[src/rtl/fifo_rd_packer.sv]
// Read-side packer: gathers PACK consecutive FIFO words into one wide output word,
// with flush for partial words and a sticky error for unsolicited read data.
module fifo_rd_packer #(
   parameter int WIDTH = 8,
   parameter int PACK  = 4
) (
   input  logic                  rclk,
   input  logic                  rst,
   input  logic                  empty,
   input  logic                  valid,
   input  logic [WIDTH-1:0]      rdata,
   output logic                  ren,
   input  logic                  flush,
   output logic [WIDTH*PACK-1:0] out_data,
   output logic [PACK-1:0]       out_keep,
   output logic                  out_valid,
   input  logic                  out_ready,
   output logic                  err
);

   localparam int CW = $clog2(PACK + 1);
   localparam int SW = CW + 1;
   localparam logic [CW-1:0] PACK_C = CW'(PACK);

   typedef enum logic [1:0] {
      S_IDLE  = 2'd0,
      S_FILL  = 2'd1,
      S_STALL = 2'd2,
      S_FLUSH = 2'd3
   } state_t;

   state_t                state_q, state_d;
   logic [CW-1:0]         cnt_q, cnt_d;
   logic [CW-1:0]         infl_q, infl_d;
   logic [WIDTH*PACK-1:0] acc_q, acc_d;
   logic [WIDTH*PACK-1:0] odata_q, odata_d;
   logic [PACK-1:0]       okeep_q, okeep_d;
   logic                  ovalid_q, ovalid_d;
   logic                  err_q, err_d;

   logic                  take_s;
   logic [CW-1:0]         cnt_w_s;
   logic [CW-1:0]         infl_w_s;
   logic [WIDTH*PACK-1:0] acc_w_s;
   logic                  full_s;
   logic                  out_free_s;
   logic                  move_full_s;
   logic [SW-1:0]         occ_s;
   logic [PACK-1:0]       part_keep_s;
   logic                  ren_s;

   // Datapath: accept read data into the accumulator and derive the read enable.
   // A word completing this cycle and moving out frees its lanes immediately, so
   // reads keep streaming without a bubble.
   always_comb begin
      take_s  = valid && (infl_q != {CW{1'b0}});
      acc_w_s = acc_q;
      for (int i = 0; i < PACK; i++) begin
         if (take_s && (cnt_q == CW'(i))) begin
            acc_w_s[i*WIDTH +: WIDTH] = rdata;
         end else begin
            acc_w_s[i*WIDTH +: WIDTH] = acc_q[i*WIDTH +: WIDTH];
         end
      end
      cnt_w_s     = cnt_q + CW'(take_s);
      full_s      = (cnt_w_s == PACK_C);
      out_free_s  = !ovalid_q || out_ready;
      move_full_s = full_s && out_free_s;
      if (move_full_s) begin
         occ_s = SW'(cnt_q) + SW'(infl_q) - SW'(PACK);
      end else begin
         occ_s = SW'(cnt_q) + SW'(infl_q);
      end
      ren_s = !rst && !empty && (occ_s < SW'(PACK)) &&
              ((state_q == S_IDLE) || (state_q == S_FILL));
      infl_w_s = infl_q + CW'(ren_s) - CW'(take_s);
      for (int i = 0; i < PACK; i++) begin
         part_keep_s[i] = (CW'(i) < cnt_w_s);
      end
   end

   // Next-state and output-register control.
   always_comb begin
      state_d  = state_q;
      cnt_d    = cnt_w_s;
      infl_d   = infl_w_s;
      acc_d    = acc_w_s;
      odata_d  = odata_q;
      okeep_d  = okeep_q;
      ovalid_d = ovalid_q && !out_ready;
      err_d    = err_q || (valid && (infl_q == {CW{1'b0}}));
      case (state_q)
         S_IDLE, S_FILL: begin
            if (full_s) begin
               if (out_free_s) begin
                  odata_d  = acc_w_s;
                  okeep_d  = {PACK{1'b1}};
                  ovalid_d = 1'b1;
                  cnt_d    = {CW{1'b0}};
                  acc_d    = {(WIDTH*PACK){1'b0}};
                  // A flush coinciding with the move targets whatever is still in flight.
                  if (infl_w_s != {CW{1'b0}}) begin
                     state_d = flush ? S_FLUSH : S_FILL;
                  end else begin
                     state_d = S_IDLE;
                  end
               end else begin
                  state_d = flush ? S_FLUSH : S_STALL;
               end
            end else if ((cnt_w_s != {CW{1'b0}}) || (infl_w_s != {CW{1'b0}})) begin
               state_d = flush ? S_FLUSH : S_FILL;
            end else begin
               state_d = S_IDLE;
            end
         end
         S_STALL: begin
            if (out_free_s) begin
               odata_d  = acc_w_s;
               okeep_d  = {PACK{1'b1}};
               ovalid_d = 1'b1;
               cnt_d    = {CW{1'b0}};
               acc_d    = {(WIDTH*PACK){1'b0}};
               state_d  = S_IDLE;
            end else begin
               state_d = flush ? S_FLUSH : S_STALL;
            end
         end
         S_FLUSH: begin
            if ((infl_w_s == {CW{1'b0}}) && out_free_s) begin
               if (cnt_w_s != {CW{1'b0}}) begin
                  odata_d  = acc_w_s;
                  okeep_d  = part_keep_s;
                  ovalid_d = 1'b1;
               end else begin
                  ovalid_d = ovalid_q && !out_ready;
               end
               cnt_d   = {CW{1'b0}};
               acc_d   = {(WIDTH*PACK){1'b0}};
               state_d = S_IDLE;
            end else begin
               state_d = S_FLUSH;
            end
         end
         default: begin
            state_d = S_IDLE;
         end
      endcase
   end

   // State and output registers with synchronous reset.
   always_ff @(posedge rclk) begin
      if (rst) begin
         state_q  <= S_IDLE;
         cnt_q    <= {CW{1'b0}};
         infl_q   <= {CW{1'b0}};
         acc_q    <= {(WIDTH*PACK){1'b0}};
         odata_q  <= {(WIDTH*PACK){1'b0}};
         okeep_q  <= {PACK{1'b0}};
         ovalid_q <= 1'b0;
         err_q    <= 1'b0;
      end else begin
         state_q  <= state_d;
         cnt_q    <= cnt_d;
         infl_q   <= infl_d;
         acc_q    <= acc_d;
         odata_q  <= odata_d;
         okeep_q  <= okeep_d;
         ovalid_q <= ovalid_d;
         err_q    <= err_d;
      end
   end

   assign ren       = ren_s;
   assign out_data  = odata_q;
   assign out_keep  = okeep_q;
   assign out_valid = ovalid_q;
   assign err       = err_q;

endmodule

[config.mk]
export PLATFORM = asap7
export DESIGN_NAME = fifo_rd_packer
export DESIGN_NICKNAME = d
export VERILOG_FILES = /design/src/rtl/fifo_rd_packer.sv
export SDC_FILE = /design/constraint.sdc
export NUM_CORES = 1
export LEC_CHECK = 0
export BUFFER_PORTS_ARGS = -buffer_cell BUFx3_ASAP7_75t_R
export CORE_ASPECT_RATIO = 1.2
export CORE_MARGIN = 1.2
export CORE_UTILIZATION = 59
export CORNER = WC
export CTS_CLUSTER_SIZE = 8
export DETAILED_ROUTE_END_ITERATION = 6
export PLACE_DENSITY = 0.82
export SYNTH_ARGS = -nofsm -noshare
export SYNTH_HDL_FRONTEND = slang
export SYNTH_SLANG_ARGS = --single-unit
[constraint.sdc]
# times in ps, capacitances in fF
create_clock -name rclk -period 990 [get_ports rclk]
set_input_delay 0 -clock rclk [delete_from_list [all_inputs] [get_ports rclk]]
set_output_delay 0 -clock rclk [all_outputs]
set_load 2 [all_outputs]
# Yosys cells after proc, flatten, opt, wreduce, memory -nomap -nowiden
# Cells that the tools add are included.
# classes
add_sub_neg	5
n_lt_le_gt_ge	5
eq_ne	10
muxes	37
reduce_logical	29
# ops
operator	n
$mux W32	7
$pmux W32 S3	2
$mux W8	4
$mux W4	5
$mux W2	7
$logic_and A1 B1 Y1	12
$pmux W4 S3	1
$logic_not A3 Y1	3
$mux W3	3
$pmux W3 S3	1
$reduce_bool A3 Y1	3
$add A3 B1 Y3	2
$eq A3 B2 Y1 const B	2
$lt A1 B3 Y1 const A	2
$lt A2 B3 Y1 const A	2
$ne A2 B2 Y1 const B	3
$pmux W2 S3	1
$mux W1	5
$add A3 B3 Y4	1
$eq A2 B2 Y1 const B	2
$logic_not A1 Y1	4
$logic_or A1 B1 Y1	4
$lt A4 B3 Y1 const B	1
$sub A4 B3 Y4 const B	1
other kinds (8)	8
# word_totals
reg_bits	78

# Depth between registers and ports, before layout
# Gate-level depths: netlist (run 1).
# logic_depth
depth_word	16
mapped_depth	15

# Least setup slack after synthesis (run 1)
# Ideal clock, no wire load.
# synth_path
path_type	register to register
startpoint	reg infl_q[2]
endpoint	reg odata_q[10] (netlist: out_data[10])
setup_time_ps	29.8
arrival_ps	761.6
t_required_ps	960.2
path_slack_ps	198.6
stages_incl_launch_ff	14
n_path_buf	4
cell_sequence	DFFHQNx1 -> NAND3x2 -> AND5x2 -> BUFx6f -> BUFx2 -> AOI221x1 -> OR4x1 -> FAx1 -> OA21x2 -> OR4x1 -> AO21x1 -> BUFx6f -> BUFx6f -> AOI221x1
# synth_via
elab_chain_len	15
word_cells_on_any_way	27
classes_between	5 x add/sub; 1 x order compare; 4 x eq/ne; 7 x mux; 10 x reduce/logical
# synth_lines
item	line_no	rtl
start, declared	34	logic [CW-1:0] infl_q, infl_d;
start signal, assigned	155	infl_q <= {CW{1'b0}};
start signal, assigned	164	infl_q <= infl_d;
$reduce_bool A3 Y1	56	take_s = valid && (infl_q != {CW{1'b0}});
$logic_and A1 B1 Y1	56	
$add A3 B1 Y3	65	cnt_w_s = cnt_q + CW'(take_s);
$eq A3 B3 Y1	66	full_s = (cnt_w_s == PACK_C);
$logic_and A1 B1 Y1	68	move_full_s = full_s && out_free_s;
$mux W4	69	if (move_full_s) begin
$lt A4 B3 Y1	74	ren_s = !rst && !empty && (occ_s < SW'(PACK)) &&
$logic_and A1 B1 Y1 (2 in series)	74	
$add A3 B1 Y3	76	infl_w_s = infl_q + CW'(ren_s) - CW'(take_s);
$sub A3 B1 Y3 *	76	
via infl_d[1]	34	
$logic_not A3 Y1 *	129	if ((infl_w_s == {CW{1'b0}}) && out_free_s) begin
$logic_and A1 B1 Y1 *	129	
$ne A2 B2 Y1 (no source line) *	--	
$reduce_and A3 Y1 (no source line) *	--	
end signal, assigned	157	odata_q <= {(WIDTH*PACK){1'b0}};
end signal, assigned	166	odata_q <= odata_d;
end, declared	36	logic [WIDTH*PACK-1:0] odata_q, odata_d;
# Mark *: on every way through the listed nets, which the timed path passes. The rest lies on a longest branch. The select of a mux whose other input is x is not followed.
# A chain may end at the register's enable or synchronous reset.

# Final worst setup path (run 1)
# layout_path
startpoint	reg cnt_q[2]
endpoint	reg odata_q[5] (netlist: out_data[5])
# layout_via
elab_chain_len	13
word_cells_on_any_way	26
classes_between	5 x add/sub; 1 x order compare; 4 x eq/ne; 7 x mux; 9 x reduce/logical
# layout_lines
item	line_no	rtl
start, declared	33	logic [CW-1:0] cnt_q, cnt_d;
start signal, assigned	154	cnt_q <= {CW{1'b0}};
start signal, assigned	163	cnt_q <= cnt_d;
parallel branches: the longest is 3 deep, another holds $add A3 B3 Y4	--	
$mux W4 *	69	
$lt A4 B3 Y1 *	74	
$logic_and A1 B1 Y1 * (2 in series)	74	
$add A3 B1 Y3 *	76	
$sub A3 B1 Y3 *	76	
via infl_d[1]	34	
$logic_not A3 Y1 *	129	
$logic_and A1 B1 Y1 *	129	
$ne A2 B2 Y1 (no source line) *	--	
$reduce_and A3 Y1 (no source line) *	--	
# Mark *: on every way through the listed nets, which the timed path passes. The select of a mux whose other input is x is not followed.

==> results of run 1 <==
kinds of logic (layout without fill, tap and decap cells):
kind of cell / Yosys count / in the layout / synth area share [%]
AO/OA/AOI/OAI: 132 / 132 / 28.8
XOR/XNOR: 4 / 4 / 1.04
adder cells (fa/ha/maj): 2 / 2 / 0.542
buffers and inverters: 94 / 142 / 10.3
flip-flops: 78 / 78 / 36.7
AND/OR/NAND/NOR: 149 / 149 / 22.5
power groups by stage:
| stage | combinational [mW] | clock, mW | sequential, mW |
|---|---|---|---|
| after floorplan | 0.119 | 0 | 0.124 |
| after global routing | 0.151 | 0.0482 | 0.125 |
| after global placement | 0.141 | 0 | 0.127 |
| after detailed placement | 0.142 | 0 | 0.127 |
| final | 0.143 | 0.0457 | 0.124 |
| after CTS | 0.144 | 0.0457 | 0.124 |
layout by cell type (no fill, tap or decap), drive strengths merged, types with 9 or more instances in the layout:
master	n
INV	48
AND2	10
NOR2	39
AND3	40
NAND2	35
AOI221	36
OA21	55
DFFHQN	78
BUF	94
OAI21	16
AO21	9
layout make-up:
type,count,area [um2]
Clock buffer,14,1.59
Fill cell,540,32.1
Inverter,48,2.11
Multi-Input combinational cell,287,32.8
Sequential cell,78,22.7
Tap cell,80,2.33
Timing Repair Buffer,80,6.62
registers in the layout, indices dropped and copies added, names as in the netlist:
| signal | cells |
|---|---|
| out_valid | 1 |
| infl_q | 3 |
| out_keep | 4 |
| acc_q | 32 |
| err | 1 |
| cnt_q | 3 |
| out_data | 32 |
| state_q | 2 |
per-stage QoR:
stage	utilization (%)	hold slack, ps	worst slack, ps	total power, mW
CTS	67.9	1.53	202	0.313
global placement	64.8	70.0	232	0.268
global route	68.0	3.51	168	0.324
floorplan	-	34.1	199	0.243
detailed placement	64.8	71.2	212	0.269
finish	68.0	3.49	195	0.313
worst min-delay path, delay by kind of cell:
family / cells / cell delay, ps
buffers and inverters: 2 / 56
AO/OA/AOI/OAI: 2 / 48
AND/OR/NAND/NOR: 1 / 13
repair_timing:
item	CTS	global route
gates resized for setup	0	0
hold endpoints to repair	44	1
hold buffers	21	1
final timing paths:
check                                                end  cells past startpoint
worst min-delay path                acc_q[21]$_SDFF_PP0_                      5
worst max-delay path            out_data[5]$_SDFFE_PP0P_                      9
worst min register to register  out_data[7]$_SDFFE_PP0P_                      1
worst max register to register  out_data[5]$_SDFFE_PP0P_                      9
routing by layer:
metal / up-vias / global-route usage [%] / wire (um)
M7: - / 0 / 0
M6: 0 / 0 / 0
M5: 0 / 2.81 / 34
M4: 36 / 2.54 / 105
M3: 226 / 19.8 / 605
M2: 2292 / 20.3 / 423
M1: 1666 / - / -
==> flow_metrics.py, run 1 <==
metrics = {
    "setup_path": {
        "critPathRequiredTime_ps": 1052,
        "r2r_setup_slack_ps": 195,
        "rr_startpoint": "cnt_q[2]$_SDFF_PP0_",
        "cp_num_buf_inv": 1,
        "slowest_delay_ps": 130,
        "critPathKind": "register to register",
        "worstSetupEndpointType": "register",
        "crit_arrival_ps": 857,
        "crit_start": "cnt_q[2]$_SDFF_PP0_",
        "slowest_stage": "DFFHQNx1",
        "worstPathCellList": "INVx2 > AND4x1 > AOI221x1 > OR4x1 > FAx1 > OA21x2 > OR4x1 > AO21x2 > AOI221x1",
        "crit_fanout": 34,
        "cp-start-kind": "register",
        "crit_family": "compound AO/OA/AOI/OAI gates",
    },
    "sta": {
        "skew_ps": 5.88,
        "tns_ps": 0,
        "fin_crit_sh_pct": 80.3,
        "setup_viol": 0,
        "hold_viol": 0,
        "slew_headroom_pct": 17.8,
        "tightest_slew_ps": 263,
        "maxSlewViolCount": 0,
        "max_freq_mhz": 1260,
        "period_needed_ps": 795,
        "rsz0062_at_grt": "false",
    },
    "synthesis": {
        "synth-async-reset-ratio_pct": 0,
        "synth_nets": 474,
        "yosysTopAreaCell": "DFFHQNx1",
        "ys_types": 34,
        "synth_area_um2": 61.9,
        "synth.top_cell.area_share_pct": 36.7,
        "synth-main-ff-cell": "DFFHQNx1",
        "synth-seq-cells": 78,
        "synth_common_cells": "DFFHQNx1, OA21x2, INVx1",
        "syn_area_per_cell_um2": 0.135,
        "synthTopCellsByArea": "DFFHQNx1, AOI221x1, OA21x2",
        "netlist_instances": 459,
        "yosysMostFrequentCell": "DFFHQNx1",
        "ys_warn_count": 1,
        "ys_seq_area_share_pct": 36.7,
    },
    "drt": {
        "route.vias.total": 4220,
        "wl_per_cell_um": 1.99,
        "viasPerCell": 7.19,
        "ant_nets": 0,
        "drtIter0Drc": 137,
        "drt_wl_total_um": 1170,
        "route.detailed.drc": 0,
        "firstDrtPassIters": 4,
    },
    "min_path": {
        "holdCritPathClass": "primary input to register",
        "min_from": "rdata[5]",
    },
    "pwr": {
        "ir_drop_mv": 1.77,
        "pwr-share-clk_pct": 14.6,
        "p_leak_nw": 869,
        "combPwrFrac_pct": 45.8,
        "p_int_mw": 0.199,
        "power_frac_seq_pct": 39.6,
        "power_density_nw_per_um2": 4590,
        "switching_share_pct": 36.1,
        "p_switching_mw": 0.113,
    },
    "flow_run": {
        "drv_cap": 0,
    },
    "place": {
        "placed_cell_area_um2": 65.0,
        "place_inst": 551,
        "dp_hpwl_um": 755,
        "gp_congestion": 0.532,
        "port_buffers": 52,
    },
    "die": {
        "initial_core_util_pct": 61.7,
        "ios": 53,
        "die-width_um": 11.7,
        "placementRows": 40,
        "dieArea_um2": 160,
        "fp.coreArea_um2": 100,
        "fp.dieH_um": 13.6,
    },
    "global_route": {
        "grt_pass1_vias": 3898,
        "grt_max_degree": 44,
        "track_usage_pct": 9.34,
        "grt_pass1_wl_um": 1910,
        "grt.overflow.total": 0,
    },
    "cts": {
        "clkSlewWorstSetupHoldPaths_ps": 35,
        "clock_path_buffers": 2,
        "htreeDepth": 3,
        "cts_tree": "done",
        "root_buffer": "BUFx4",
        "cts_setup_buffers": 0,
        "cts_inserted_buffers": 9,
        "clk_latency_ps": 92,
        "cts_sinks": 78,
    },
    "final_layout": {
        "n_antenna_cell": 0,
        "num-nets-final": 519,
        "drive_gt1_share_pct": 35.9,
        "fin_area_um2": 68.2,
        "final_cells": 587,
        "syn_to_final_growth_pct": 10.1,
    },
    "status": {
        "status": "finished, final reports clean",
    },
}
No activity file was read; power rests on OpenSTA's default activity.
==> run 2, diff against run 1 <==
- CORE_UTILIZATION: 59 -> 53
- PLACE_DENSITY: 0.82 -> 0.78
- clock period: 990 -> 680 ps (I/O delays scaled with it)
==> flow_metrics.py, run 2 (synthesis results as in run 1) <==
metrics = {
    "cts": {
        "htreeDepth": 3,
        "cts_sinks": 78,
        "clk_latency_ps": 92,
        "cts_tree": "done",
        "clock_path_buffers": 2,
        "clkSlewWorstSetupHoldPaths_ps": 35,
        "cts_inserted_buffers": 9,
        "root_buffer": "BUFx4",
    },
    "place": {
        "dp_hpwl_um": 805,
        "placed_cell_area_um2": 66.8,
        "place_ws_ps": -0.131,
        "place_inst": 577,
        "port_buffers": 52,
        "gp_congestion": 0.540,
    },
    "setup_path": {
        "crit_family": "compound AO/OA/AOI/OAI gates",
        "critPathRequiredTime_ps": 743,
        "crit_arrival_ps": 736,
        "crit_fanout": 25,
        "cp-start-kind": "register",
        "slowest_stage": "DFFHQNx1",
        "cp_num_buf_inv": 2,
        "critPathKind": "register to register",
        "worstSetupEndpointType": "register",
        "worstPathCellList": "BUFx3 > NOR2x1 > OA22x2 > AOI221x1 > OR4x1 > FAx1 > OA21x2 > OR4x1 > AO21x2 > BUFx12f > AOI221x1",
        "slowest_delay_ps": 105,
    },
    "sta": {
        "hold_viol": 0,
        "max_freq_mhz": 1490,
        "period_needed_ps": 673,
        "setup_ws_ps": 7.15,
        "tightest_slew_ps": 269,
        "setup_viol": 0,
        "fin_crit_sh_pct": 98.9,
        "skew_ps": 5.71,
        "rsz0062_at_grt": "true",
        "maxSlewViolCount": 0,
        "slew_headroom_pct": 15.9,
    },
    "drt": {
        "highest_layer": "M5",
        "viasPerCell": 7.06,
        "m3RoutedLength_um": 630,
        "wl_per_cell_um": 1.97,
        "wl_m4_um": 115,
        "drtIter0Drc": 88,
        "firstDrtPassIters": 2,
        "drt_wl_total_um": 1210,
        "route.detailed.drc": 0,
        "ant_nets": 0,
        "m2_length_um": 438,
        "route.vias.total": 4359,
    },
    "pwr": {
        "p_int_mw": 0.296,
        "power_frac_seq_pct": 38.1,
        "p_leak_nw": 918,
        "pwr-share-clk_pct": 13.4,
        "switching_share_pct": 36.5,
        "combPwrFrac_pct": 48.4,
        "power_density_nw_per_um2": 6650,
        "p_switching_mw": 0.171,
        "finalPower_mw": 0.468,
        "ir_drop_mv": 3.53,
    },
    "final_layout": {
        "syn_to_final_growth_pct": 13.6,
        "fin_area_um2": 70.3,
        "fin_util_pct": 62.0,
        "num-nets-final": 542,
        "nFillCells": 600,
        "final_common_cell": "DFFHQNx1",
        "final_cells": 617,
        "n_antenna_cell": 0,
        "drive_gt1_share_pct": 38.8,
        "most-common-layout-cells": "DFFHQNx1, BUFx3, OA21x2, INVx1, BUFx2",
    },
    "die": {
        "dieArea_um2": 175,
        "die-width_um": 12.3,
        "fp.coreArea_um2": 113,
        "ios": 53,
        "fp.dieH_um": 14.2,
        "initial_core_util_pct": 54.5,
        "placementRows": 43,
    },
    "global_route": {
        "grt_max_degree": 70,
        "grt_pass1_wl_um": 1930,
        "grt_pass1_vias": 4018,
        "track_usage_pct": 8.57,
        "grt.overflow.total": 0,
    },
    "min_path": {
        "holdCritPathClass": "primary input to register",
    },
    "flow_run": {
        "drv_cap": 0,
    },
    "status": {
        "status": "finished, final reports clean",
    },
}
[run 2: changes by cell type in the layout (fill, tap and decap cells not counted), sizes merged]
cell / delta
BUF: +21
INV: +3
[run 2: final cells by class]
| cell class | instances | area (um2) | share of cell area, % |
|---|---|---|---|
| multi-input cells | 287 | 32.8 | 46.6 |
| flip-flops and latches | 78 | 22.7 | 32.4 |
| repair buffers | 103 | 8.69 | 12.4 |
| well taps | 86 | 2.51 | 3.57 |
| inverters | 48 | 2.11 | 3.01 |
| clock buffers | 12 | 1.27 | 1.80 |
| clock inverters | 3 | 0.219 | 0.311 |
[run 2: final timing paths]
check	cells after the start	endpoint	slack, ps	startpoint
max	11	out_data[9]$_SDFFE_PP0P_	7	infl_q[2]$_SDFF_PP0_
min reg2reg	1	out_data[13]$_SDFFE_PP0P_	90	out_data[13]$_SDFFE_PP0P_
max reg2reg	11	out_data[9]$_SDFFE_PP0P_	7	infl_q[2]$_SDFF_PP0_
min	4	err$_SDFF_PP0_	6	valid
[run 2: through the flow]
| step | TNS [ps] | hold WS (ps) |
|---|---|---|
| 3_5_place_dp | -0.131 | 70.9 |
| 4_1_cts | 0 | 2.62 |
| 6_report | 0 | 6.14 |
| 5_1_grt | -251 | 0.926 |
| 2_1_floorplan | -3703 | 34.1 |
| 3_3_place_gp | 0 | 70.8 |
[run 2: routing by layer]
| layer | track usage (%) | vias to the layer above |
|---|---|---|
| M1 | - | 1713 |
| M2 | 18.8 | 2330 |
| M5 | 2.57 | 0 |
| M6 | 0 | 0 |
| M3 | 18.1 | 276 |
| M4 | 2.07 | 40 |
| M7 | 0 | - |
[run 2: power by group through the flow]
stage               logic [mW]  registers, mW  clock network (mW)
global placement         0.216          0.183                   0
detailed placement       0.219          0.183                   0
finish                   0.226          0.178              0.0628
floorplan                0.179          0.181                   0
global route             0.237          0.180              0.0671
CTS                      0.221          0.179              0.0632
[run 2: repair_timing]
action | CTS | global route
gates resized for setup | 1 | 4
hold buffers | 18 | 0
setup endpoints to repair | 33 | 34
pin swaps | 1 | 5
hold endpoints to repair | 50 | 0
setup buffers | 0 | 7
[run 2: worst reg2reg max path: cells and delay by family, from the launching register on]
family                     cells  stage delay, ps
and+or+nand+nor                3             160
buffers and inverters          2              86
AOI/OAI and AO/OA              5             213
DFF                            1             105
adders and majority gates      1              80
==> run 3, diff against run 2 <==
- clock period: 680 -> 546 ps (I/O delays scaled with it)
==> flow_metrics.py, run 3 (synthesis results as in run 1) <==
metrics = {
    "global_route": {
        "grt_pass1_wl_um": 1990,
        "grt_max_degree": 70,
        "track_usage_pct": 8.85,
        "grt_pass1_vias": 4151,
        "grt.overflow.total": 0,
    },
    "cts": {
        "clock_path_buffers": 2,
        "cts_sinks": 78,
        "cts_tree": "done",
        "htreeDepth": 3,
        "clkSlewWorstSetupHoldPaths_ps": 35,
        "clk_latency_ps": 91,
        "cts_inserted_buffers": 9,
        "root_buffer": "BUFx4",
    },
    "sta": {
        "slew_headroom_pct": 21.7,
        "fin_crit_sh_pct": 123,
        "rsz0062_at_grt": "true",
        "fin_hold_ws_ps": 2.97,
        "skew_ps": 5.95,
        "maxSlewViolCount": 0,
        "period_needed_ps": 673,
        "hold_viol": 0,
        "tns_ps": -7312,
        "setup_ws_ps": -127,
        "max_freq_mhz": 1490,
        "setup_viol": 74,
        "tightest_slew_ps": 250,
    },
    "setup_path": {
        "worstSetupEndpointType": "register",
        "cp_num_buf_inv": 3,
        "slowest_delay_ps": 106,
        "slowest_stage": "DFFHQNx1",
        "crit_cells": 11,
        "crit_family": "simple AND/OR/NAND/NOR gates",
        "reg2reg_depth": 11,
        "critPathKind": "register to register",
        "crit_arrival_ps": 735,
        "worstPathCellList": "BUFx3 > AND5x2 > AOI221x1 > OR4x1 > FAx1 > BUFx3 > OA21x2 > OR4x1 > AO21x2 > BUFx3 > AOI221x1",
        "cp-start-kind": "register",
        "critPathRequiredTime_ps": 608,
        "crit_fanout": 5,
        "worst_path_most_repeated_cell": "BUFx3",
    },
    "place": {
        "place_inst": 612,
        "dp_hpwl_um": 861,
        "gp_congestion": 0.540,
        "placed_cell_area_um2": 69.9,
        "port_buffers": 52,
        "place_ws_ps": -120,
    },
    "drt": {
        "route.vias.total": 4413,
        "route.detailed.drc": 0,
        "m2_length_um": 452,
        "m3RoutedLength_um": 658,
        "highest_layer": "M5",
        "wl_per_cell_um": 1.89,
        "firstDrtPassIters": 3,
        "viasPerCell": 6.73,
        "wl_m4_um": 102,
        "drt_wl_total_um": 1240,
        "ant_nets": 0,
        "drtIter0Drc": 77,
    },
    "die": {
        "fp.dieH_um": 14.2,
        "die-width_um": 12.3,
        "initial_core_util_pct": 54.5,
        "fp.coreArea_um2": 113,
        "ios": 53,
        "placementRows": 43,
        "dieArea_um2": 175,
    },
    "final_layout": {
        "n_antenna_cell": 0,
        "drive_gt1_share_pct": 43.0,
        "syn_to_final_growth_pct": 20.4,
        "fin_area_um2": 74.5,
        "seqCellArea_um2": 22.7,
        "final_cells": 656,
        "multi_input_area_um2": 32.8,
        "most-common-layout-cells": "DFFHQNx1, BUFx3, BUFx2, OA21x2, INVx1",
        "final_common_cell": "DFFHQNx1",
        "num-nets-final": 581,
        "fin_util_pct": 65.7,
        "nFillCells": 570,
    },
    "pwr": {
        "finalPower_mw": 0.629,
        "ir_drop_mv": 4.22,
        "power_density_nw_per_um2": 8440,
        "p_leak_nw": 1030,
    },
    "min_path": {
        "holdCritPathClass": "primary input to register",
        "whs_path_depth": 5,
    },
    "status": {
        "failed_checks": "negative setup slack",
        "status": "complete, but fails checks",
    },
    "flow_run": {
        "drv_cap": 0,
    },
}
-- run 3: cell types whose count changed in the layout (fill, tap and decap cells not counted), moves of 3 or more --
cell,delta
BUFx2,+19
BUFx3,+9
BUFx6f,+15
BUFx4f,-3
-- run 3: area by class of cell --
cell class	count	share of cell area (%)
inverter	48	2.84
tap	86	3.37
clock buffer	13	2.29
clock inverter	2	0.196
multi-input combinational	287	44.0
timing repair buffer	142	16.8
sequential	78	30.5
-- run 3: worst register-to-register path, stage delays in order (launching register included) --
cell and delay, ps:
DFFHQNx1 106, BUFx3 42, AND5x2 61, AOI221x1 31
OR4x1 67, FAx1 68, BUFx3 37, OA21x2 38
OR4x1 63, AO21x2 59, BUFx3 46, AOI221x1 26
-- run 3: what timing repair did --
action | in CTS | in global routing
gates resized for setup | 17 | 2
hold endpoints to repair | 44 | 0
setup buffers | 6 | 1
gates cloned | 3 | 1
setup endpoints to repair | 74 | 74
pin swaps | 5 | 3
hold buffers | 18 | 0
-- run 3: worst paths after layout --
check / startpoint / endpoint / slack (ps)
max: cnt_q[2]$_SDFF_PP0_ / out_data[17]$_SDFFE_PP0P_ / -127
min: rdata[1] / acc_q[17]$_SDFF_PP0_ / 3
max reg2reg: cnt_q[2]$_SDFF_PP0_ / out_data[17]$_SDFFE_PP0P_ / -127
min reg2reg: out_data[1]$_SDFFE_PP0P_ / out_data[1]$_SDFFE_PP0P_ / 89
-- run 3: metal layers --
metal	global-route usage (%)	vias up
M1	-	1791
M2	18.9	2383
M3	19.5	208
M4	2.14	31
M5	2.05	0
M6	0	0
M7	0	-
-- run 3: where the power goes --
part / switching (mW) / total [mW] / internal (mW)
clock: 0.0440 / 0.0916 / 0.0475
combinational: 0.154 / 0.317 / 0.163
sequential: 0.0215 / 0.220 / 0.199
total: 0.220 / 0.629 / 0.409
